$ cat src/rtl/flash_cmd_pkg.sv
// SPI flash opcodes shared with pmod_sf3, plus the record sequencer state encoding.
package flash_cmd_pkg;

    localparam logic [7:0] CMD_READ = 8'h03;
    localparam logic [7:0] CMD_WREN = 8'h06;
    localparam logic [7:0] CMD_PP   = 8'h02;
    localparam logic [7:0] CMD_RDSR = 8'h05;

    localparam logic [3:0] ST_IDLE      = 4'd0;
    localparam logic [3:0] ST_WREN_GO   = 4'd1;
    localparam logic [3:0] ST_WREN_WAIT = 4'd2;
    localparam logic [3:0] ST_PP_GO     = 4'd3;
    localparam logic [3:0] ST_PP_WAIT   = 4'd4;
    localparam logic [3:0] ST_RD_GO     = 4'd5;
    localparam logic [3:0] ST_RD_WAIT   = 4'd6;
    localparam logic [3:0] ST_NEXT      = 4'd7;
    localparam logic [3:0] ST_FINISH    = 4'd8;

    typedef enum logic [3:0] {
        IDLE      = ST_IDLE,
        WREN_GO   = ST_WREN_GO,
        WREN_WAIT = ST_WREN_WAIT,
        PP_GO     = ST_PP_GO,
        PP_WAIT   = ST_PP_WAIT,
        RD_GO     = ST_RD_GO,
        RD_WAIT   = ST_RD_WAIT,
        NEXT      = ST_NEXT,
        FINISH    = ST_FINISH
    } state_t;

    function automatic logic is_wait(input state_t s);
        return (s == WREN_WAIT) || (s == PP_WAIT) || (s == RD_WAIT);
    endfunction

    // Commands whose transaction hands a byte back on data_out.
    function automatic logic cmd_returns_data(input logic [7:0] cmd);
        return (cmd == CMD_READ) || (cmd == CMD_RDSR);
    endfunction

endpackage

$ cat src/rtl/record_buffer.sv
// Record register file: host write port plus registered host read, and a sequencer
// write port (priority over host) with a combinational sequencer read.
module record_buffer #(
    parameter int unsigned RECORD_BYTES = 8
) (
    input  logic       clk,
    input  logic       reset,
    input  logic       host_we_i,
    input  logic [3:0] host_addr_i,
    input  logic [7:0] host_wdata_i,
    output logic [7:0] host_rdata_o,
    input  logic       seq_we_i,
    input  logic [3:0] seq_waddr_i,
    input  logic [7:0] seq_wdata_i,
    input  logic [3:0] seq_raddr_i,
    output logic [7:0] seq_rdata_o
);

    logic [7:0] mem_q [RECORD_BYTES];
    logic [7:0] rdata_q;
    logic [7:0] rdata_d;

    // Address decode by compare keeps out-of-range indices harmless: writes miss, reads give 0.
    always_comb begin
        rdata_d     = 8'h00;
        seq_rdata_o = 8'h00;
        for (int i = 0; i < int'(RECORD_BYTES); i++) begin
            if (host_addr_i == 4'(i)) rdata_d = mem_q[i];
            if (seq_raddr_i == 4'(i)) seq_rdata_o = mem_q[i];
        end
    end

    always_ff @(posedge clk) begin
        if (reset) begin
            for (int i = 0; i < int'(RECORD_BYTES); i++) mem_q[i] <= 8'h00;
            rdata_q <= 8'h00;
        end else begin
            for (int i = 0; i < int'(RECORD_BYTES); i++) begin
                if (seq_we_i && (seq_waddr_i == 4'(i))) begin
                    mem_q[i] <= seq_wdata_i;
                end else if (host_we_i && (host_addr_i == 4'(i))) begin
                    mem_q[i] <= host_wdata_i;
                end
            end
            rdata_q <= rdata_d;
        end
    end

    assign host_rdata_o = rdata_q;

endmodule

$ cat src/rtl/flash_record_ctrl.sv
// Saves/loads a small game record to SPI flash, one single-byte pmod_sf3 transaction
// at a time (WREN+PP per byte on save, READ per byte on load).
module flash_record_ctrl #(
    parameter int unsigned RECORD_BYTES   = 8,
    parameter logic [23:0] BASE_ADDR      = 24'h000000,
    parameter int unsigned TIMEOUT_CYCLES = 1000000
) (
    input  logic        clk,
    input  logic        reset,
    input  logic        save_req,
    input  logic        load_req,
    input  logic        buf_we,
    input  logic [3:0]  buf_addr,
    input  logic [7:0]  buf_wdata,
    output logic [7:0]  buf_rdata,
    output logic        busy,
    output logic        op_done,
    output logic        op_err,
    output logic        flash_start,
    output logic [7:0]  flash_cmd,
    output logic [23:0] flash_addr,
    output logic [7:0]  flash_data_in,
    output logic [7:0]  flash_len,
    input  logic [7:0]  flash_data_out,
    input  logic        flash_done
);
    import flash_cmd_pkg::*;

    localparam int unsigned      CNT_W    = $clog2(TIMEOUT_CYCLES + 1);
    localparam logic [CNT_W-1:0] CNT_LAST = CNT_W'(TIMEOUT_CYCLES - 1);
    localparam logic [3:0]       IDX_LAST = 4'(RECORD_BYTES - 1);

    state_t           state_q, state_d;
    logic [3:0]       idx_q, idx_d;
    logic [CNT_W-1:0] cnt_q, cnt_d;
    logic             save_q, save_d;
    logic [7:0]       cmd_q;
    logic [23:0]      addr_q;
    logic [7:0]       din_q;
    logic             timeout_hit;
    logic             seq_we;
    logic             host_we;
    logic [7:0]       seq_rdata;

    assign timeout_hit = is_wait(state_q) && !flash_done && (cnt_q == CNT_LAST);

    always_ff @(posedge clk) begin
        if (reset) begin
            state_q <= IDLE;
            idx_q   <= 4'd0;
            cnt_q   <= '0;
            save_q  <= 1'b0;
        end else begin
            state_q <= state_d;
            idx_q   <= idx_d;
            cnt_q   <= cnt_d;
            save_q  <= save_d;
        end
    end

    always_comb begin
        state_d = state_q;
        idx_d   = idx_q;
        cnt_d   = cnt_q;
        save_d  = save_q;
        case (state_q)
            IDLE: begin
                if (save_req) begin
                    state_d = WREN_GO;
                    idx_d   = 4'd0;
                    save_d  = 1'b1;
                end else if (load_req) begin
                    state_d = RD_GO;
                    idx_d   = 4'd0;
                    save_d  = 1'b0;
                end
            end
            WREN_GO: begin
                state_d = WREN_WAIT;
                cnt_d   = '0;
            end
            PP_GO: begin
                state_d = PP_WAIT;
                cnt_d   = '0;
            end
            RD_GO: begin
                state_d = RD_WAIT;
                cnt_d   = '0;
            end
            WREN_WAIT, PP_WAIT, RD_WAIT: begin
                if (flash_done) begin
                    state_d = (state_q == WREN_WAIT) ? PP_GO : NEXT;
                end else if (timeout_hit) begin
                    state_d = IDLE;
                end else begin
                    cnt_d = cnt_q + 1'b1;
                end
            end
            NEXT: begin
                if (idx_q == IDX_LAST) begin
                    state_d = FINISH;
                end else begin
                    idx_d   = idx_q + 4'd1;
                    state_d = save_q ? WREN_GO : RD_GO;
                end
            end
            FINISH:  state_d = IDLE;
            default: state_d = IDLE;
        endcase
    end

    always_comb begin
        flash_start = 1'b0;
        op_done     = 1'b0;
        op_err      = 1'b0;
        seq_we      = 1'b0;
        busy        = (state_q != IDLE);
        case (state_q)
            WREN_GO, PP_GO, RD_GO: flash_start = 1'b1;
            RD_WAIT:               seq_we      = flash_done;
            FINISH:                op_done     = 1'b1;
            default: ;
        endcase
        if (timeout_hit) begin
            op_done = 1'b1;
            op_err  = 1'b1;
        end
    end

    // Transaction fields load on entry to a *_GO state and hold through the wait.
    always_ff @(posedge clk) begin
        if (reset) begin
            cmd_q  <= 8'h00;
            addr_q <= BASE_ADDR;
            din_q  <= 8'h00;
        end else begin
            case (state_d)
                WREN_GO: begin
                    cmd_q  <= CMD_WREN;
                    addr_q <= BASE_ADDR + {20'd0, idx_d};
                    din_q  <= 8'h00;
                end
                PP_GO: begin
                    cmd_q  <= CMD_PP;
                    addr_q <= BASE_ADDR + {20'd0, idx_d};
                    din_q  <= seq_rdata;
                end
                RD_GO: begin
                    cmd_q  <= CMD_READ;
                    addr_q <= BASE_ADDR + {20'd0, idx_d};
                    din_q  <= 8'h00;
                end
                default: ;
            endcase
        end
    end

    assign flash_cmd     = cmd_q;
    assign flash_addr    = addr_q;
    assign flash_data_in = din_q;
    assign flash_len     = 8'd1;
    assign host_we       = buf_we && !busy;

    record_buffer #(
        .RECORD_BYTES(RECORD_BYTES)
    ) u_buf (
        .clk         (clk),
        .reset       (reset),
        .host_we_i   (host_we),
        .host_addr_i (buf_addr),
        .host_wdata_i(buf_wdata),
        .host_rdata_o(buf_rdata),
        .seq_we_i    (seq_we),
        .seq_waddr_i (idx_q),
        .seq_wdata_i (flash_data_out),
        .seq_raddr_i (idx_d),
        .seq_rdata_o (seq_rdata)
    );

endmodule

$ cat config.mk
export PLATFORM = asap7
export DESIGN_NAME = flash_record_ctrl
export DESIGN_NICKNAME = d
export VERILOG_FILES = /design/src/rtl/flash_cmd_pkg.sv /design/src/rtl/record_buffer.sv /design/src/rtl/flash_record_ctrl.sv
export SDC_FILE = /design/constraint.sdc
export NUM_CORES = 1
export LEC_CHECK = 0
export ABC_CLOCK_PERIOD_IN_PS = 645
export BUFFER_PORTS_ARGS = -buffer_cell BUFx2_ASAP7_75t_R
export CORE_AREA = 1 1 13 19.1
export CORNER = TC
export DETAILED_ROUTE_END_ITERATION = 8
export DIE_AREA = 0 0 14 20.1
export GPL_ROUTABILITY_DRIVEN = 0
export PLACE_DENSITY = 0.8
export REMOVE_ABC_BUFFERS = 1
export SLEW_MARGIN = 10
export SYNTH_ARGS = -nofsm -noshare
export SYNTH_HDL_FRONTEND = slang
export SYNTH_SLANG_ARGS = --single-unit
$ cat constraint.sdc
# times in ps, capacitances in fF
create_clock -name clk -period 645 [get_ports clk]
set_clock_uncertainty 5 [all_clocks]
set_input_delay 32.25 -clock clk [delete_from_list [all_inputs] [get_ports clk]]
set_output_delay 32.25 -clock clk [all_outputs]
set_load 3 [all_outputs]
# [Yosys cells after proc, flatten, opt, wreduce, memory -nomap -nowiden]
# Memories as Yosys holds them, arrays and structs flattened.
# Index checks and enable logic that the tools add are counted.
[op_classes] mux=114 bitwise_logic=16 eq_ne=35 addsub=2 reduce_logical=38
[ops] cell="two-way mux 8 bit" n=32
[ops] cell="equality test 4 x 3 -> 1 bit (second input constant)" n=17
[ops] cell="two-way mux 1 bit" n=65
[ops] cell="two-way mux 20 bit" n=2
[ops] cell="one-hot mux 20 bit (2 select lines)" n=1
[ops] cell="equality test 4 x 2 -> 1 bit (second input constant)" n=9
[ops] cell="two-way mux 4 bit" n=8
[ops] cell="one-hot mux 4 bit (6 select lines)" n=1
[ops] cell="one-hot mux 8 bit (3 select lines)" n=1
[ops] cell="adder 20 x 1 -> 20 bit (second input constant)" n=1
[ops] cell="equality test 20 bit (second input constant)" n=1
[ops] cell="equality test 4 x 1 -> 1 bit (second input constant)" n=5
[ops] cell="logical AND 1 bit" n=19
[ops] cell="logical NOT 4 bit" n=4
[ops] cell="bitwise OR 1 bit" n=16
[ops] cell="one-hot mux 8 bit (2 select lines)" n=1
[ops] cell="OR reduction 3 bit" n=3
[ops] cell="one-hot mux 4 bit (2 select lines)" n=1
[ops] cell="two-way mux 3 bit" n=2
[ops] cell="nonzero test 2 bit" n=3
[ops] cell="adder 4 x 1 -> 4 bit (second input constant)" n=1
[ops] cell="equality test 4 bit (second input constant)" n=1
[ops] cell="!= test 2 bit (second input constant)" n=2
[ops] cell="nonzero test 4 bit" n=1
[ops] cell="other kinds (6)" n=8
[totals] in_bits=26 mem_count=1 ram_bits=64 regBits=57 output_inout_bits=60
[mem_list] memory="u_buf.mem_q" words=8 word_bits=8 read_ports=8 rd_ports_with_merged_regs=0 write_ports=8 line_no="record_buffer.sv:19" text="logic [7:0] mem_q [RECORD_BYTES];"

# [Depth between registers and ports, before layout]
# Gate-level depths: netlist of run 1.
[depth] word_depth=13 mapped_depth=11 mapped_depth_nobuf=9

# [Modules after synthesis]
# From an unflattened synthesis of run 1, not the netlist that was laid out.
[hier_totals] hier_cells=740 hier_area_um2=95.747
[by_module_without_submodules] module="record_buffer" n_inst=1 cells_per_inst=438 area_per_inst_um2=60.551 seq_area_each_um2=20.995
[by_module_without_submodules] module="flash_record_ctrl" n_inst=1 cells_per_inst=302 area_per_inst_um2=35.196 seq_area_each_um2=12.830

# [Worst setup path after synthesis of run 1]
# No wires, ideal clock.
[synth_timing] path_type="reg2reg" from="reg cnt_q[2]" to="reg cnt_q[15]" path_stages_with_launch=7 required_time_ps=625.2 synth_period_minus_slack_ps=368.3 path_slack_ps=276.7 arrival_time_ps=348.4 cell_sequence="DFFHQNx1 OR5x1 OR4x1 OR5x1 OR5x1 XOR2x2 AND2x4"
[synth_via] elab_chain_len=4
[synth_lines] item="start: declaration" line_no="flash_record_ctrl.sv:35" text="logic [CNT_W-1:0] cnt_q, cnt_d;"
[synth_lines] item="start signal: assignment" line_no="flash_record_ctrl.sv:56" text="cnt_q <= cnt_d;"
[synth_lines] item="adder 20 x 1 -> 20 bit / equality test 20 bit (equally long branches)" line_no="flash_record_ctrl.sv:96, flash_record_ctrl.sv:45"
[synth_lines] item="two-way mux 20 bit / logical AND 1 bit (equally long branches)" line_no="flash_record_ctrl.sv:93, flash_record_ctrl.sv:45"
[synth_lines] item="two-way mux 20 bit / != test 2 bit (equally long branches)"
[synth_lines] item="one-hot mux 20 bit (2 select lines) / AND reduction 3 bit (equally long branches)"
# Parallel ways exist; a longest one is shown, timed or not. The select of a mux whose other input is x is not followed.
# A chain may end at the register's enable or synchronous reset.

==> results of run 1 <==
[repair_timing]
item / CTS / global route
hold buffers: 37 / 0
endpoints found under the hold margin: 44 / 0
setup endpoints to repair: 0 / 0
gates resized for setup: 0 / 0
[area by class of cell]
class,count,area [um2]
Inverter,72,3.18
Clock buffer,25,5.72
Multi-Input combinational cell,555,60.8
Clock inverter,7,0.554
Timing Repair Buffer,91,6.66
Tap cell,132,3.85
Tie cell,33,1.44
Fill cell,1068,96.7
Sequential cell,116,33.8
[worst paths after layout]
| check | startpoint | cells after the start | end | slack [ps] |
|---|---|---|---|---|
| worst max register to register | state_q[3]$_SDFF_PP0_ | 5 | u_buf.mem_q[0][30]$_SDFFCE_PN0P_ | 189 |
| worst min register to register | u_buf.mem_q[0][56]$_SDFFCE_PP0P_ | 1 | u_buf.mem_q[0][56]$_SDFFCE_PP0P_ | 56 |
| worst max-delay path | state_q[3]$_SDFF_PP0_ | 5 | u_buf.mem_q[0][30]$_SDFFCE_PN0P_ | 189 |
| worst min-delay path | flash_data_out[5] | 3 | u_buf.mem_q[0][45]$_DFFE_PP_ | 4 |
[state kept, by name, indices dropped and copies added, names as in the netlist]
register	count
flash_addr	4
flash_data_in	8
idx_q	4
save_q	1
u_buf.mem_q	64
flash_cmd	3
state_q	4
u_buf.host_rdata_o	8
cnt_q	20
[through the flow]
step           cells  hold WS, ps
2_1_floorplan    776         22.0
3_3_place_gp     962         54.3
3_5_place_dp     962         54.7
4_1_cts         1031        0.315
5_1_grt         1031        0.340
6_report        1031         3.88
[cells by family (layout without fill, tap and decap cells)]
logic type,Yosys count,after routing,share of synthesized area (%)
buffers and inverters,160,195,9.41
and+or+nand+nor,272,272,24.6
AOI/OAI and AO/OA,275,275,32.3
xor gates and xnor gates,8,8,1.23
other,2,33,0.0837
DFF,116,116,32.4
[power groups by stage]
stage                     Combinational (mW)  Sequential [mW]  Clock, mW
final                                  0.109            0.240      0.290
after detailed placement               0.105            0.246          0
after global routing                   0.113            0.240      0.298
after floorplan                       0.0820            0.244          0
after CTS                              0.109            0.240      0.290
after global placement                 0.104            0.246          0
[placed cells by master, fill, tap and decap left out, types with 8 or more instances in the layout]
cell type / n
AOI221x1: 11
AOI21x1: 13
DFFHQNx1: 116
AND2x2: 42
OR4x1: 19
OAI21x1: 10
OR3x1: 29
BUFx10: 18
AO222x2: 9
AO22x1: 13
BUFx2: 90
NOR2x1: 39
OA21x2: 49
INVx1: 71
AO32x1: 17
OA211x2: 17
OR5x1: 8
OAI22x1: 57
TIELOx1: 32
OR2x2: 28
NAND2x1: 64
AND4x1: 8
AND3x1: 18
AO21x1: 59
[critical path, stage by stage (launching register included)]
cell and delay (ps):
DFFHQNx1 102, AND4x1 80, NAND2x2 45, OR5x1 102
AO21x1 68, OAI22x1 27
[routing by layer]
metal,vias to the layer above,track usage (%)
M1,3033,-
M2,4409,19.9
M3,562,24.1
M4,134,2.45
M5,0,4.78
M6,0,0
M7,-,0
==> impl_results.md, run 1 <==
- Status: finished, final reports clean
- Gr ovfl total: 0
- M3 Wirelength: 1.34 mm
- Final worst setup slack: 189 ps
- Placed cell area: 107 um2
- Post-route ant nets: 0
- #FFs+latches synth: 116
- First-pass GRT wire length: 3.79 mm
- Cell internal pwr: 0.461 mW
- CTS buffer count: 17
- Final net count: 912
- Commonest cells in the netlist: 116 x DFFHQNx1, 79 x BUFx2, 71 x INVx1
- Core area: 213 um2
- Global-route total usage across every layer: 10.6%
- PD cells: 5510 nW/um2
- Clock buffer depth: 2
- Max Slew Vio Count: 0
- Async S/R FF share, synth: 0%
- Insertion delay to the later sink of the worst-skew pair: 85 ps
- Die Y: 20.1 um
- WS Path Type: register to register
- RSZ-0062 raised after global routing: false
- Syn Std Cell Area: 105 um2
- Top Metal Used: M5
- Chip width: 14 um
- Yosys warnings: 1
- Share of cells above drive strength 1: 32.6%
- Via density: 7.89
- P&R area growth vs syn: 11.0%
- CTS tree: done
- Slew @ Worst Pin: 165 ps
- Starting DRT DRC Count: 138
- Power, Total: 0.639 mW
- Setup Buffers After CTS: 0
- Hold/Removal Path Class: primary input to register
- Final Cycle Share: 70.7%
- Root buffer cell: BUFx4
- CP endpoint kind: register
- Final core utilization: 54.6%
- Sw Ratio: 27.8%
- M2 wire length: 767 um
- Initial Util: 49.2%
- Crit path arrival time: 517 ps
- Peak supply drop: 1.75 mV
- Vias in the first global route: 7533
- Wire length per cell: 2.38 um
- WL final: 2.46 mm
- Final TNS setup: 0 ps
- Clock-pin slew on the worst setup and hold paths: 14 ps
- Clock group share of total power: 45.4%
- Share of total power in combinational logic: 17.1%
- Setup Viol. Count Final: 0
- Most common cell in the netlist: DFFHQNx1
- MaxCap Viol Count: 0
- Net Switching: 0.177 mW
- Slew headroom: 48.4%
- Ys flop type: DFFHQNx1
- Number of diodes: 0
- P_leak: 104 nW
- Synth top area cells: DFFHQNx1 32%, OAI22x1 7.9%, BUFx2 5.5%
- Worst-path maximum fanout: 15
- Sequential share of the synthesized area: 32.4%
- Pre-CTS setup slack: 202 ps
- Die area: 281 um2
- DR vias: 8138
- Initial DRT Pass Iterations: 4
- Post-detail-place hpwl: 1.86 mm
- Fin crit period: 456 ps
- Fin. Hold Viols: 0
- Required time worst endpoint: 706 ps
- CTS H-tree lvls: 4
- Yosys cell types: 43
- Cell taking the most area after synthesis: DFFHQNx1
- Max Freq: 2190 MHz
- Fin area: 116 um2
- Residual DRC: 0
- Largest net degree at the start of global routing: 27
- Cells after Synth: 833
- Avg Inst Size Synth: 0.125 um2
- Startpoint types: register
- Sink Count: 116
- Port bufs: 52
- Number of I/O pins: 86
- Post-synth top area share: 32.4%
- M4 routed WL: 217 um
- Standard-cell rows: 66
- Seq pwr share: 37.5%
Note: power is estimated with default switching activity, not from simulation.
==> run 2, diff against run 1 <==
ABC_CLOCK_PERIOD_IN_PS = 420   (was 645)
clock period = 420 ps   (was 645 ps; I/O delays follow)
==> run 2 against run 1 <==
Fmax up 11%. Total power up 47%. Flip-flop and latch count unchanged. Register-to-register slack worse by 180 ps. Cell count up 2.9%. Largest cell class unchanged. Largest power group unchanged.
==> impl_results.md, run 2 (synthesis results as in run 1) <==
- Die Y: 20.1 um (unchanged)
- Largest registers: u_buf.mem_q (64), cnt_q (20)
- Core area: 213 um2 (unchanged)
- Post-route ant nets: 0 (unchanged)
- CTS H-tree lvls: 4 (unchanged)
- Die area: 281 um2 (unchanged)
- M2 wire length: 763 um (-0.52%)
- Startpoint types: register
- Sink Count: 116 (unchanged)
- Largest net degree at the start of global routing: 46 (+70%)
- Wire length per cell: 2.30 um (-3.3%)
- Residual DRC: 0 (unchanged)
- Post-CTS resize count: 0 (unchanged)
- WS Path Type: register to register
- Top Metal Used: M5
- Worst-path maximum fanout: 13 (-2)
- MaxCap Viol Count: 0 (unchanged)
- Initial DRT Pass Iterations: 4 (unchanged)
- Starting DRT DRC Count: 238 (+72%)
- Clock buffer depth: 2 (unchanged)
- Fin area: 118 um2 (+1.5%)
- Final TNS setup: 0 ps (unchanged)
- Fillers: 1095 (+2.5%)
- Multi-input gate area: 60.8 um2 (unchanged)
- Number of diodes: 0 (unchanged)
- Fin. Hold Viols: 0 (unchanged)
- Port bufs: 52 (unchanged)
- Peak supply drop: 2.60 mV (+49%)
- Standard-cell rows: 66 (unchanged)
- P_leak: 107 nW (+2.6%)
- Root buffer cell: BUFx4
- DR vias: 8121 (-0.21%)
- CTS buffer count: 17 (unchanged)
- Smallest hold slack: 3.21 ps (-0.668 ps)
- Chip width: 14 um (unchanged)
- Slew headroom: 53.3% (+4.8 points)
- PD cells: 7950 nW/um2 (+44%)
- M3 Wirelength: 1.37 mm (+2.1%)
- P&R area growth vs syn: 12.7%
- Vias in the first global route: 7600 (+0.89%)
- WL final: 2.44 mm (-0.49%)
- Setup Buffers After CTS: 0 (unchanged)
- Crit path arrival time: 482 ps (-35 ps)
- Final Cycle Share: 97.4% (+27 points)
- Max Slew Vio Count: 0 (unchanged)
- Global-route total usage across every layer: 10.7% (+0.065 points)
- CP endpoint kind: register
- M4 routed WL: 203 um (-6.5%)
- Reg area: 33.8 um2 (unchanged)
- First-pass GRT wire length: 3.81 mm (+0.55%)
- Slew @ Worst Pin: 150 ps (-15.4 ps)
- Via density: 7.65 (-3.0%)
- Number of I/O pins: 86 (unchanged)
- Commonest non-fill, non-tap cell in the layout: DFFHQNx1
- Max Freq: 2440 MHz (+11%)
- Initial Util: 49.2% (unchanged)
- CTS tree: done
- Required time worst endpoint: 493 ps (-213 ps)
- Placed cell area: 109 um2 (+1.4%)
- Max reg flops: 64 (unchanged)
- Post-detail-place hpwl: 1.86 mm (+0.13%)
- Hold/Removal Path Class: primary input to register
- Most frequent cells in the layout: 116 x DFFHQNx1, 105 x BUFx2, 71 x INVx1, 64 x NAND2x1, 59 x AO21x1
- Fin crit period: 409 ps (-46.9 ps)
- Final net count: 943 (+3.4%)
- Status: finished, final reports clean
- Clock-pin slew on the worst setup and hold paths: 15 ps (about the same)
- Setup Viol. Count Final: 0 (unchanged)
- Top reg by flops: u_buf.mem_q
- Share of cells above drive strength 1: 34.8% (+2.2 points)
- RSZ-0062 raised after global routing: false
- Insertion delay to the later sink of the worst-skew pair: 84 ps (about the same)
- Gr ovfl total: 0 (unchanged)
==> run 2: timing repair <==
item | in CTS | in global routing
setup endpoints to repair | 0 | 0
endpoints found under the hold margin | 73 | 0
hold buffers | 52 | 0
==> run 2: final timing paths <==
| kind | startpoint | end | slack (ps) | depth (start not counted) |
|---|---|---|---|---|
| min reg2reg | u_buf.mem_q[0][58]$_SDFFCE_PP0P_ | u_buf.mem_q[0][58]$_SDFFCE_PP0P_ | 55 | 1 |
| max reg2reg | state_q[0]$_SDFF_PP0_ | u_buf.mem_q[0][39]$_SDFFCE_PN0P_ | 11 | 8 |
| max | state_q[0]$_SDFF_PP0_ | u_buf.mem_q[0][39]$_SDFFCE_PN0P_ | 11 | 8 |
| min | buf_wdata[6] | u_buf.mem_q[0][14]$_SDFFCE_PN0P_ | 3 | 5 |
==> run 2: layout make-up <==
| class | instances | area share (%) |
|---|---|---|
| multi-input cells | 555 | 51.6 |
| flip-flops and latches | 116 | 28.7 |
| repair buffers | 122 | 7.82 |
| clock buffers | 27 | 4.38 |
| well taps | 132 | 3.27 |
| inverters | 72 | 2.70 |
| tie cells | 33 | 1.23 |
| clock inverters | 4 | 0.272 |
==> run 2: stage by stage <==
step                      utilization [%]  cells  setup slack (ps)  total power, mW
final                                55.4   1061              11.0            0.936
after global routing                 55.4   1061             0.931            0.956
after CTS                            55.4   1061              16.1            0.936
after detailed placement             51.0    978              19.1            0.543
after global placement               51.0    978              25.4            0.542
after floorplan                         -    776              10.8            0.501
==> run 2: layer usage <==
| metal | vias up | global-route usage (%) |
|---|---|---|
| M7 | - | 0 |
| M6 | 0 | 0 |
| M5 | 0 | 4.05 |
| M4 | 109 | 2.24 |
| M3 | 523 | 25.0 |
| M2 | 4395 | 20.0 |
| M1 | 3094 | - |
==> run 2: where the power goes <==
group / internal [mW] / leakage [nW] / switching (mW) / total, mW
sequential: 0.350 / 25.6 / 0.0181 / 0.368
clock: 0.253 / 7.95 / 0.140 / 0.393
combinational: 0.0704 / 73.6 / 0.105 / 0.175
total: 0.673 / 107 / 0.263 / 0.936
==> run 2: critical path, stage by stage, from the launching register on <==
cell and delay [ps]:
DFFHQNx1 88, AND4x1 84, NAND2x2 45, NOR3x1 24, OR3x1 60, NOR2x1 24, AO21x1 26, AO21x1 22
BUFx2 19
==> run 3, diff against run 2 <==
CORE_AREA = 1 1 14.3 21.1   (was 1 1 13 19.1)
DIE_AREA = 0 0 15.3 22.1   (was 0 0 14 20.1)
PLACE_DENSITY = 0.69   (was 0.8)
==> run 3 against run 2 <==
Worst hold slack worse by 1.5 ps. Combinational power about the same. Setup slack better by 6.7 ps. Non-clock buffer count up 7. Routed wire length up 7.0%. Core utilization down 10 points. Clock power up 11%. Cell area up 1.4%. Critical path depth up 1. Via count up 0.38%. Die area up 20%. First-iteration DRC count up 10%.
==> impl_results.md, run 3 (synthesis results as in run 1) <==
- Peak supply drop: 2.91 mV (+12%)
- Max Slew Vio Count: 0 (unchanged)
- Vias in the first global route: 7591 (-0.12%)
- Pre-CTS setup slack: 21.5 ps (+2.44 ps)
- Clock buffer depth: 2 (unchanged)
- P&R area growth vs syn: 14.2%
- Root buffer cell: BUFx4
- CTS buffer count: 17 (unchanged)
- Share of cells above drive strength 1: 35.4% (+0.66 points)
- Hold/Removal Path Class: primary input to register
- Final TNS setup: 0 ps (unchanged)
- Most frequent cells in the layout: 116 x DFFHQNx1, 112 x BUFx2, 71 x INVx1, 64 x NAND2x1, 59 x AO21x1
- Commonest non-fill, non-tap cell in the layout: DFFHQNx1
- Crit path buf inv count: 1 (unchanged)
- MaxCap Viol Count: 0 (unchanged)
- Sink Count: 116 (unchanged)
- Insertion delay to the later sink of the worst-skew pair: 85 ps (about the same)
- Reg2reg path depth: 9 (+1)
- Number of I/O pins: 86 (unchanged)
- Fillers: 1353 (+24%)
- Crit path largest cell delay: 84 ps (-3 ps)
- Status: finished, final reports clean
- Die Y: 22.1 um (+10%)
- Chip width: 15.3 um (+9.3%)
- Final net count: 950 (+0.74%)
- P_leak: 109 nW (+1.5%)
- Critical R2R Capture: cnt_q[15]$_SDFFE_PP0P_
- Largest registers: u_buf.mem_q (64), cnt_q (20)
- FF-to-FF Start: state_q[0]$_SDFF_PP0_
- Reg-to-reg slack, setup: 18 ps (+7 ps)
- Multi-input gate area: 60.8 um2 (about the same)
- Critical path, cell by cell: NAND2x2, NOR3x1, AND3x1, NAND2x2, INVx3, OR5x1, OR5x1, XOR2x2, AND2x4
- Number of diodes: 0 (unchanged)
- Post-detail-place hpwl: 2.01 mm (+7.8%)
- Final worst setup slack: 17.6 ps (+6.66 ps)
- Die area: 338 um2 (+20%)
- Port bufs: 52 (unchanged)
- Initial DRT Pass Iterations: 4 (unchanged)
- Total stage count of the critical path: 9 (+1)
- DR vias: 8152 (+0.38%)
- WL final: 2.61 mm (+7.0%)
- CP top delay family: simple AND/OR/NAND/NOR gates
- Wire length per cell: 2.41 um (+4.6%)
- Residual DRC: 0 (unchanged)
- Required time worst endpoint: 485 ps (-7 ps)
- Worst-path maximum fanout: 8 (-5)
- Setup Buffers After CTS: 0 (unchanged)
- First-pass GRT wire length: 3.97 mm (+4.1%)
- Max Freq: 2490 MHz (+1.7%)
- Clock-pin slew on the worst setup and hold paths: 14 ps (about the same)
- Max reg flops: 64 (unchanged)
- Starting DRT DRC Count: 262 (+10%)
- Fin crit period: 402 ps (-6.66 ps)
- CTS H-tree lvls: 4 (unchanged)
- Standard-cell rows: 74 (+12%)
- Hold path start: flash_data_out[7]
- Crit path max-delay cell type: DFFHQNx1
- Fin. Hold Viols: 0 (unchanged)
- Top reg by flops: u_buf.mem_q
- Crit path arrival time: 468 ps (-14 ps)
- Startpoint types: register
- Initial Util: 39.5% (-9.6 points)
- Largest net degree at the start of global routing: 26 (-43%)
- Hold endpoint: u_buf.mem_q[0][31]$_SDFFCE_PN0P_
- Final core utilization: 45.2% (-10 points)
- Setup Viol. Count Final: 0 (unchanged)
- CTS tree: done
- Post-route ant nets: 0 (unchanged)
- Gr ovfl total: 0 (unchanged)
- Hold Path Cell Cnt: 5 (unchanged)
- WS Path Type: register to register
- Slew headroom: 53.1% (-0.20 points)
- CP endpoint kind: register
- RSZ-0062 raised after global routing: false
- Reg area: 33.8 um2 (unchanged)
- Slew @ Worst Pin: 150 ps (+0.629 ps)
- Core area: 264 um2 (+24%)
- PD cells: 8240 nW/um2 (+3.6%)
- Global-route total usage across every layer: 9.45% (-1.2 points)
- Final Cycle Share: 95.8% (-1.6 points)
- Via density: 7.51 (-1.8%)
-- run 3: stage by stage --
| stage | cell area (um2) | hold slack [ps] | cells | power, mW |
|---|---|---|---|---|
| 4_1_cts | 119 | 0.298 | 1083 | 0.983 |
| 5_1_grt | 119 | 0.580 | 1085 | 1.00 |
| 3_3_place_gp | 109 | 48.3 | 995 | 0.544 |
| 6_report | 119 | 1.73 | 1085 | 0.984 |
| 3_5_place_dp | 109 | 48.3 | 995 | 0.545 |
| 2_1_floorplan | 99.2 | 10.7 | 776 | 0.501 |
-- run 3: layer usage --
| metal | GRT usage, % | wire (um) | vias to the layer above |
|---|---|---|---|
| M7 | 0 | 0 | - |
| M2 | 17.9 | 818 | 4352 |
| M5 | 4.32 | 157 | 4 |
| M6 | 0 | 1 | 0 |
| M4 | 1.99 | 211 | 131 |
| M3 | 21.4 | 1430 | 556 |
| M1 | - | - | 3109 |
-- run 3: area by class of cell --
| cell class | count | share of cell area (%) |
|---|---|---|
| Clock buffer | 30 | 5.04 |
| Clock inverter | 2 | 0.122 |
| Inverter | 72 | 2.66 |
| Multi-Input combinational cell | 555 | 50.9 |
| Sequential cell | 116 | 28.3 |
| Tap cell | 148 | 3.61 |
| Tie cell | 33 | 1.21 |
| Timing Repair Buffer | 129 | 8.11 |
-- run 3: how the worst max path moves through the flow --
| stage | start | endpoint | slack [ps] |
|---|---|---|---|
| 3_5_place_dp | state_q[0]$_SDFF_PP0_ | cnt_q[15]$_SDFFE_PP0P_ | 22 |
| 6_report | state_q[0]$_SDFF_PP0_ | cnt_q[15]$_SDFFE_PP0P_ | 18 |
| 4_1_cts | state_q[0]$_SDFF_PP0_ | u_buf.mem_q[0][58]$_SDFFCE_PP0P_ | 10 |
| 3_3_place_gp | state_q[0]$_SDFF_PP0_ | cnt_q[15]$_SDFFE_PP0P_ | 26 |
| 2_1_floorplan | state_q[3]$_SDFF_PP0_ | u_buf.mem_q[0][30]$_SDFFCE_PN0P_ | 11 |
| 5_1_grt | state_q[0]$_SDFF_PP0_ | cnt_q[15]$_SDFFE_PP0P_ | 5 |
-- run 3: power breakdown --
group	internal [mW]	switching, mW
combinational	0.0714	0.106
sequential	0.350	0.0182
clock	0.295	0.143
-- run 3: worst reg2reg max path, delay by kind of cell, from the launching register on --
kind / cells / stage delay [ps]
and+or+nand+nor: 7 / 246
DFF: 1 / 84
buffers and inverters: 1 / 13
xor gates and xnor gates: 1 / 40
-- run 3: what timing repair did --
action,4_1_cts,5_1_grt
setup endpoints to repair,0,1
endpoints found under the hold margin,72,2
gates resized for setup,0,1
hold buffers,56,2
